--- src/rtl/dot_product_accumulator.sv ---
// Accumulates N_TERMS unsigned 8-bit products into one result, with a sticky overflow flag.
// Input and output use valid/ready handshakes. A product is added one cycle after it is accepted.
module dot_product_accumulator #(
  parameter int N_TERMS   = 4,
  parameter int ACC_WIDTH = 16,
  parameter int CNT_WIDTH = 8
) (
  input  logic                 clk,
  input  logic                 rst_n,
  input  logic                 in_valid,
  output logic                 in_ready,
  input  logic [7:0]           prod,
  input  logic                 sync_clr,
  output logic                 out_valid,
  input  logic                 out_ready,
  output logic [ACC_WIDTH-1:0] out_sum,
  output logic                 out_ovf
);

  localparam logic [1:0] IDLE  = 2'd0;
  localparam logic [1:0] ACCUM = 2'd1;
  localparam logic [1:0] DONE  = 2'd2;

  localparam logic [CNT_WIDTH-1:0] N_CNT = CNT_WIDTH'(N_TERMS);
  localparam logic [CNT_WIDTH-1:0] ONE   = CNT_WIDTH'(1);

  logic [1:0]           state_q, state_d;
  logic [CNT_WIDTH-1:0] cnt_in_q, cnt_in_d;
  logic [CNT_WIDTH-1:0] cnt_add_q, cnt_add_d;
  logic [7:0]           p_q, p_d;
  logic                 v_q, v_d;
  logic [ACC_WIDTH-1:0] acc_q, acc_d;
  logic                 ovf_q, ovf_d;
  logic [ACC_WIDTH-1:0] out_sum_d;
  logic                 out_ovf_d, out_valid_d, in_ready_d;
  logic                 accept;
  logic [ACC_WIDTH:0]   sum_ext;

  always_comb begin
    // NOTE: every signal gets a default first, so no path through this block can infer a latch.
    accept      = in_valid && in_ready;
    state_d     = state_q;
    cnt_in_d    = cnt_in_q;
    cnt_add_d   = cnt_add_q;
    p_d         = p_q;
    v_d         = 1'b0;
    acc_d       = acc_q;
    ovf_d       = ovf_q;
    out_valid_d = out_valid;
    out_sum_d   = out_sum;
    out_ovf_d   = out_ovf;
    // The first term of a result starts from zero, so stale acc contents never leak in.
    sum_ext     = ((cnt_add_q == '0) ? '0 : {1'b0, acc_q}) + (ACC_WIDTH + 1)'(p_q);

    if (accept) begin
      p_d      = prod;
      v_d      = 1'b1;
      cnt_in_d = cnt_in_q + ONE;
      if (state_q == IDLE) state_d = ACCUM;
    end

    if (v_q) begin
      acc_d     = sum_ext[ACC_WIDTH-1:0];
      ovf_d     = ovf_q | sum_ext[ACC_WIDTH];
      cnt_add_d = cnt_add_q + ONE;
      if (cnt_add_d == N_CNT) begin
        state_d     = DONE;
        out_sum_d   = acc_d;
        out_ovf_d   = ovf_d;
        out_valid_d = 1'b1;
      end
    end

    if (state_q == DONE && out_valid && out_ready) begin
      state_d     = IDLE;
      out_valid_d = 1'b0;
      acc_d       = '0;
      ovf_d       = 1'b0;
      cnt_in_d    = '0;
      cnt_add_d   = '0;
    end

    // An abort wins over the accept, accumulate and output handshake that fall on the same edge.
    if (sync_clr) begin
      state_d     = IDLE;
      v_d         = 1'b0;
      acc_d       = '0;
      ovf_d       = 1'b0;
      cnt_in_d    = '0;
      cnt_add_d   = '0;
      out_valid_d = 1'b0;
      out_sum_d   = '0;
      out_ovf_d   = 1'b0;
    end

    in_ready_d = (state_d != DONE) && (cnt_in_d < N_CNT);
  end

  always_ff @(posedge clk or negedge rst_n) begin
    if (!rst_n) begin
      state_q   <= IDLE;
      cnt_in_q  <= '0;
      cnt_add_q <= '0;
      p_q       <= '0;
      v_q       <= 1'b0;
      acc_q     <= '0;
      ovf_q     <= 1'b0;
      out_valid <= 1'b0;
      out_sum   <= '0;
      out_ovf   <= 1'b0;
      in_ready  <= 1'b0;
    end else begin
      // NOTE: clocked state uses non-blocking assignments, so every register samples pre-edge values.
      state_q   <= state_d;
      cnt_in_q  <= cnt_in_d;
      cnt_add_q <= cnt_add_d;
      p_q       <= p_d;
      v_q       <= v_d;
      acc_q     <= acc_d;
      ovf_q     <= ovf_d;
      out_valid <= out_valid_d;
      out_sum   <= out_sum_d;
      out_ovf   <= out_ovf_d;
      in_ready  <= in_ready_d;
    end
  end

endmodule
--- config.mk ---
export PLATFORM = asap7
export DESIGN_NAME = dot_product_accumulator
export DESIGN_NICKNAME = d
export VERILOG_FILES = /design/src/rtl/dot_product_accumulator.sv
export SDC_FILE = /design/constraint.sdc
export NUM_CORES = 1
export LEC_CHECK = 0
export BUFFER_PORTS_ARGS = -buffer_cell BUFx2_ASAP7_75t_R
export CAP_MARGIN = 20
export CORE_MARGIN = 2.5
export CORE_UTILIZATION = 45
export CORNER = WC
export DETAILED_ROUTE_END_ITERATION = 10
export PLACE_DENSITY_LB_ADDON = 0.1
export RECOVER_POWER = 25
export SLEW_MARGIN = 20
export SYNTH_ARGS = -nofsm -noshare
export SYNTH_HDL_FRONTEND = slang
export SYNTH_SLANG_ARGS = --single-unit
--- constraint.sdc ---
# times in ps, capacitances in fF
create_clock -name clk -period 643 [get_ports clk]
set_input_delay 128.6 -clock clk [delete_from_list [all_inputs] [get_ports clk]]
set_output_delay 128.6 -clock clk [all_outputs]
set_load 2 [all_outputs]
==> results.py, run 1 <==
metrics = {
    "status": {
        "outcome": "finished clean",
    },
    "cts": {
        "htreeDepth": 3,
        "postCtsSetupBuffers": 0,
        "cts-resized-gates": 0,
        "root_buffer": "BUFx4",
        "cts_tree": "done",
        "insertion_delay_ps": 89,
        "numCtsBuffers": 9,
        "cts.sinks": 63,
        "cts_hold_buffers": 0,
        "clk_path_buf_depth": 2,
        "cts.clk_slew.worst_paths_ps": 30,
    },
    "die": {
        "chipHeight_um": 16.0,
        "num_rows": 40,
        "num_io_pins": 32,
        "die_w_um": 16.0,
        "start_util_pct": 46.1,
        "dieArea_sq_um": 256,
        "core_sq_um": 118,
    },
    "timing": {
        "holdWs_ps": 66.4,
        "fin_skew_ps": 5.84,
        "slew_viol_final": 0,
        "tns_ps": 0,
        "period_minus_slack_ps": 611,
        "worst_pin_slew_ps": 307,
        "max_freq_mhz": 1640,
        "setup_viol": 0,
        "hold_violations": 0,
        "relSlewSlack_pct": 4.03,
        "rsz0062_at_grt": "false",
        "period_share_pct": 95.1,
    },
    "drt": {
        "routed_wl_um": 1130,
        "first_pass_iters": 3,
        "via_per_inst": 6.74,
        "drt_iter0_markers": 125,
        "vias": 3768,
        "wl_per_cell_um": 2.03,
        "drc": 0,
        "drtAntennaViolNets": 0,
    },
    "setup_path": {
        "crit_path_end_kind": "flop",
        "r2r.worst_path.cells": 9,
        "reg2reg_slack_ps": 32,
        "worst_setup_path_start_kind": "flop",
        "arrival_ps": 670,
        "crit_fanout": 12,
        "r2r_end": "acc_q[9]",
        "reg2reg_from": "cnt_add_q[5]",
        "worstSetupPathType": "reg -> reg",
        "critPathRequiredTime_ps": 702,
    },
    "global_route": {
        "grt_usage_pct": 5.33,
        "grt_util_m3_pct": 10.4,
        "grt_pass1_vias": 3433,
        "grt_max_degree": 46,
        "top_usage_layer": "M2",
        "gr-usage-m4_pct": 1.97,
        "overflow": 0,
        "grt_pass1_wl_um": 1780,
        "grtUsagem2_pct": 12.0,
    },
    "synth": {
        "yosysTopAreaCell": "DFFASRHQNx1",
        "async_reset_ff_share_pct": 100,
        "yosys.cell_count.top_type": "DFFASRHQNx1",
        "ys_seq_area_share_pct": 43.8,
        "ys.flop_type": "DFFASRHQNx1",
        "synth-seq-cells": 63,
        "yosysWarnings": 1,
        "synth_area_leaders": "DFFASRHQNx1, NAND2x1, XNOR2x2",
        "avgSynthCellArea_sq_um": 0.144,
        "ys_types": 40,
        "synth_area_sq_um": 54.5,
        "synthTopCellsByCount": "DFFASRHQNx1, INVx1, NAND2x1",
        "yosys.area.top_type_share_pct": 43.8,
        "synth_cells": 379,
    },
    "min_path": {
        "hold_path_end": "p_q[1]",
        "worst_hold_path.num_cells": 2,
        "min-delay-path-class": "in -> reg",
        "hp-start": "prod[1]",
    },
    "cells_and_area": {
        "fillCellCount": 663,
        "area.sequential_sq_um": 23.9,
        "multiInputGateArea_sq_um": 26.6,
        "instances_no_fill": 559,
        "drive_above_1_share_pct": 30.7,
        "area_growth_syn_to_layout_pct": 15.0,
        "diodes": 0,
        "final_nets": 489,
    },
    "power_and_ir_drop": {
        "swShare_pct": 33.2,
        "seq_power_share_pct": 39.0,
        "p_per_area_nw_per_um2": 2700,
        "power.internal_uw": 112,
        "irDropWorstVdd_v": 0.00137,
        "p_comb_share_pct": 21.6,
        "p_sw_uw": 56.2,
        "clkPwrFrac_pct": 39.3,
        "leakage_uw": 0.639,
    },
    "run": {
        "maxCapViolCount": 0,
    },
    "place": {
        "place_inst": 544,
        "io_buffers": 31,
        "routabilityCongestion": 0.562,
        "dp_hpwl_um": 852,
    },
}
-- power groups by stage --
| stage | Sequential (uW) | Combinational [uW] | Clock (uW) |
|---|---|---|---|
| 6_report | 66.1 | 36.7 | 66.6 |
| 5_1_grt | 66.5 | 38.5 | 70.8 |
| 4_1_cts | 66.0 | 36.6 | 67.7 |
| 3_5_place_dp | 67.6 | 36.5 | 0 |
| 3_3_place_gp | 67.6 | 36.3 | 0 |
| 2_1_floorplan | 66.0 | 32.4 | 0 |
-- kinds of logic (layout without fill, tap and decap cells) --
| logic type | Yosys count | count (layout) | share of synthesized area (%) |
|---|---|---|---|
| XOR/XNOR | 23 | 23 | 6.90 |
| adder cells (fa/ha/maj) | 6 | 6 | 1.58 |
| other | 1 | 63 | 0.0802 |
| flip-flops | 63 | 63 | 43.8 |
| buffers and inverters | 68 | 106 | 7.38 |
| AO/OA/AOI/OAI | 87 | 87 | 18.4 |
| AND/OR/NAND/NOR | 131 | 131 | 21.8 |
-- layout make-up --
type                            count  share of cell area [%]
Multi-Input combinational cell    247                    42.4
Clock buffer                       13                    2.46
Timing Repair Buffer               50                    5.84
Sequential cell                    63                    38.1
Inverter                           41                    2.86
Tie cell                           63                    4.39
Clock inverter                      2                   0.256
Tap cell                           80                    3.72
-- critical path, stage by stage (launching register included) --
cell	delay, ps
DFFASRHQNx1	99
AND4x2	62
BUFx2	56
AO21x1	46
XOR2x2	47
AO32x2	61
AOI211x1	62
OR2x2	64
AND4x1	46
AO32x1	37
-- sequential cells by signal (all words and copies together) (netlist names) --
signal / cells
acc_q: 16
out_sum: 16
cnt_add_q: 8
cnt_in_q: 8
p_q: 8
state_q: 2
in_ready: 1
out_ovf: 1
out_valid: 1
ovf_q: 1
v_q: 1
-- layer usage --
metal / wire length, um / vias up
M6: 0 / 0
M3: 558 / 166
M4: 86 / 26
M5: 28 / 0
M1: - / 1409
M2: 460 / 2167
M7: 0 / -
-- through the flow --
| step | setup slack [ps] | utilization, % | cell area (sq um) | power (uW) |
|---|---|---|---|---|
| floorplan | -50.4 | - | 57.3 | 98.4 |
| global placement | 44.1 | 51.5 | 61.0 | 104 |
| detailed placement | 35.8 | 51.5 | 61.0 | 104 |
| CTS | 33.1 | 53.0 | 62.7 | 170 |
| global route | 15.5 | 53.0 | 62.7 | 176 |
| finish | 31.5 | 53.0 | 62.7 | 169 |
-- cells in the final DEF, fill, tap and decap left out, types with 12 or more instances in the layout --
master / n
INVx1: 41
AND2x2: 16
XNOR2x2: 12
OR2x2: 16
AO21x1: 21
AND3x1: 18
TIEHIx1: 63
OR3x1: 21
NOR2x1: 14
NAND2x1: 26
DFFASRHQNx1: 63
BUFx2: 50
-- how the worst max path moves through the flow --
stage | start | end | slack, ps | cells after the start
6_report | cnt_add_q[5] | acc_q[9] | 32 | 9
3_5_place_dp | cnt_add_q[5] | acc_q[9] | 36 | 9
4_1_cts | cnt_add_q[5] | acc_q[9] | 33 | 9
5_1_grt | cnt_add_q[5] | out_sum[13] | 16 | 9
3_3_place_gp | cnt_add_q[5] | ovf_q | 44 | 9
2_1_floorplan | cnt_add_q[2] | acc_q[9] | -50 | 13
Note: power is estimated with default switching activity, not from simulation.
==> run 2, diff against run 1 <==
--- a/config.mk
+++ b/config.mk
@@ -13,6 +13,7 @@
 export DETAILED_ROUTE_END_ITERATION = 10
 export PLACE_DENSITY_LB_ADDON = 0.1
 export RECOVER_POWER = 25
+export SKIP_CTS_REPAIR_TIMING = 1
 export SLEW_MARGIN = 20
 export SYNTH_ARGS = -nofsm -noshare
 export SYNTH_HDL_FRONTEND = slang
==> constraint.sdc (replaced) <==
# times in ps, capacitances in fF
create_clock -name clk -period 740 [get_ports clk]
set_input_delay 148 -clock clk [delete_from_list [all_inputs] [get_ports clk]]
set_output_delay 148 -clock clk [all_outputs]
set_load 2 [all_outputs]
==> run 2 against run 1 <==
Against the previous run:
- total power fell by 9.0%
- non-clock buffer count is 13 lower
- final cell count down 2.1%
- via count decreased by 1.7%
- first-iteration DRC count fell by 33%
- critical path depth is the same
- setup slack better by 18 ps
- global-route usage increased by 0.19 points
- largest power group unchanged
==> results.py, run 2 (same netlist as run 1, synthesis figures left out) <==
metrics = {
    "global_route": {
        "overflow": 0,
        "grt_usage_pct": 5.52,
        "grt_max_degree": 44,
        "grt_pass1_wl_um": 1830,
        "grt_pass1_vias": 3398,
    },
    "drt": {
        "drc": 0,
        "drtAntennaViolNets": 0,
        "vias": 3705,
        "wl_m2_um": 443,
        "wl_m4_um": 102,
        "routed_wl_um": 1150,
        "highest_layer": "M5",
        "wl_m3_um": 569,
        "drt_iter0_markers": 84,
        "via_per_inst": 6.77,
        "wl_per_cell_um": 2.10,
        "first_pass_iters": 2,
    },
    "place": {
        "routabilityCongestion": 0.557,
        "place_inst": 531,
        "io_buffers": 31,
        "place_area_sq_um": 60.1,
        "dp_hpwl_um": 864,
    },
    "timing": {
        "period_share_pct": 93.3,
        "fin_skew_ps": 5.68,
        "worst_pin_slew_ps": 305,
        "period_minus_slack_ps": 691,
        "rsz0062_at_grt": "false",
        "slew_viol_final": 0,
        "holdWs_ps": 82.8,
        "setup_viol": 0,
        "tns_ps": 0,
        "max_freq_mhz": 1450,
        "relSlewSlack_pct": 4.60,
        "hold_violations": 0,
    },
    "die": {
        "num_rows": 40,
        "chipHeight_um": 16.0,
        "num_io_pins": 32,
        "die_w_um": 16.0,
        "dieArea_sq_um": 256,
        "core_sq_um": 118,
        "start_util_pct": 46.1,
    },
    "cells_and_area": {
        "fillCellCount": 656,
        "instances_no_fill": 547,
        "area.sequential_sq_um": 23.9,
        "layout_common_cells": "DFFASRHQNx1, TIEHIx1, INVx1, BUFx2, NAND2x1",
        "area_growth_syn_to_layout_pct": 13.8,
        "drive_above_1_share_pct": 28.9,
        "reg_top3": "acc_q x16, out_sum x16",
        "multiInputGateArea_sq_um": 26.6,
        "final_design_area_no_fill_sq_um": 62.0,
        "final_nets": 476,
        "fin_util_pct": 52.4,
        "diodes": 0,
    },
    "setup_path": {
        "arrival_ps": 753,
        "path_buf_inv": 0,
        "crit_fanout": 17,
        "worstSetupPathType": "reg -> reg",
        "cp_slowest_cell": "DFFASRHQNx1",
        "critPathMaxStageDelay_ps": 111,
        "path_delay_family": "simple AND/OR/NAND/NOR gates",
        "crit_path_end_kind": "flop",
        "critPathRequiredTime_ps": 802,
        "cp_cell_sequence": "AND4x2 > AND2x4 > OR3x1 > FAx1 > AO32x2 > AOI211x1 > OR2x2 > AND4x1 > AO32x1",
        "worst_setup_path_start_kind": "flop",
    },
    "cts": {
        "insertion_delay_ps": 91,
        "cts.clk_slew.worst_paths_ps": 31,
        "htreeDepth": 3,
        "cts_tree": "done",
        "root_buffer": "BUFx4",
        "clk_path_buf_depth": 2,
        "cts.sinks": 63,
        "numCtsBuffers": 9,
    },
    "power_and_ir_drop": {
        "swShare_pct": 31.9,
        "leakage_uw": 0.627,
        "power.internal_uw": 104,
        "p_comb_share_pct": 19.8,
        "p_sw_uw": 49.1,
        "clkPwrFrac_pct": 42.6,
        "seq_power_share_pct": 37.6,
        "p_per_area_nw_per_um2": 2490,
        "irDropWorstVdd_v": 0.00132,
    },
    "run": {
        "maxCapViolCount": 0,
    },
    "status": {
        "outcome": "finished clean",
    },
    "min_path": {
        "min-delay-path-class": "reg -> reg",
    },
}
-- run 2: changes by cell type in the layout (fill, tap and decap cells not counted), sizes merged --
cell	delta
BUF	-11
INV	-1
-- run 2: cell type report --
cell class / count / area share [%]
multi-input combinational: 247 / 42.8
sequential: 63 / 38.5
tie: 63 / 4.44
timing repair buffer: 37 / 4.35
tap: 80 / 3.76
clock buffer: 15 / 3.10
inverter: 41 / 2.89
clock inverter: 1 / 0.118
-- run 2: power groups by stage --
stage	clock network, uW	logic (uW)	registers, uW
6_report	65.7	30.6	57.9
5_1_grt	69.6	32.3	58.3
4_1_cts	66.4	30.6	57.9
3_5_place_dp	0	30.5	59.2
3_3_place_gp	0	30.2	59.3
2_1_floorplan	0	27.9	57.4
-- run 2: through the flow --
step                      worst slack [ps]  power (uW)
after global placement                73.0        89.5
after detailed placement              56.1        89.7
after CTS                             54.2         155
after global routing                  21.8         160
final                                 49.3         154
after floorplan                       23.5        85.3
-- run 2: worst paths after layout --
kind                              start      endpoint  slack (ps)  cells past startpoint
setup reg to reg           cnt_add_q[2]      acc_q[9]          49                      9
hold / removal               out_sum[0]    out_sum[0]          83                      1
setup / recovery           cnt_add_q[2]      acc_q[9]          49                      9
max in group asynchronous         rst_n        p_q[6]         435                      2
hold reg to reg              out_sum[0]    out_sum[0]          83                      1
min in group asynchronous         rst_n  cnt_add_q[5]         116                      1
-- run 2: metal layers --
layer / track usage (%) / vias to the layer above
M4: 2.33 / 27
M2: 12.0 / 2117
M3: 10.7 / 174
M6: 0 / 0
M1: - / 1387
M7: 0 / -
M5: 1.79 / 0
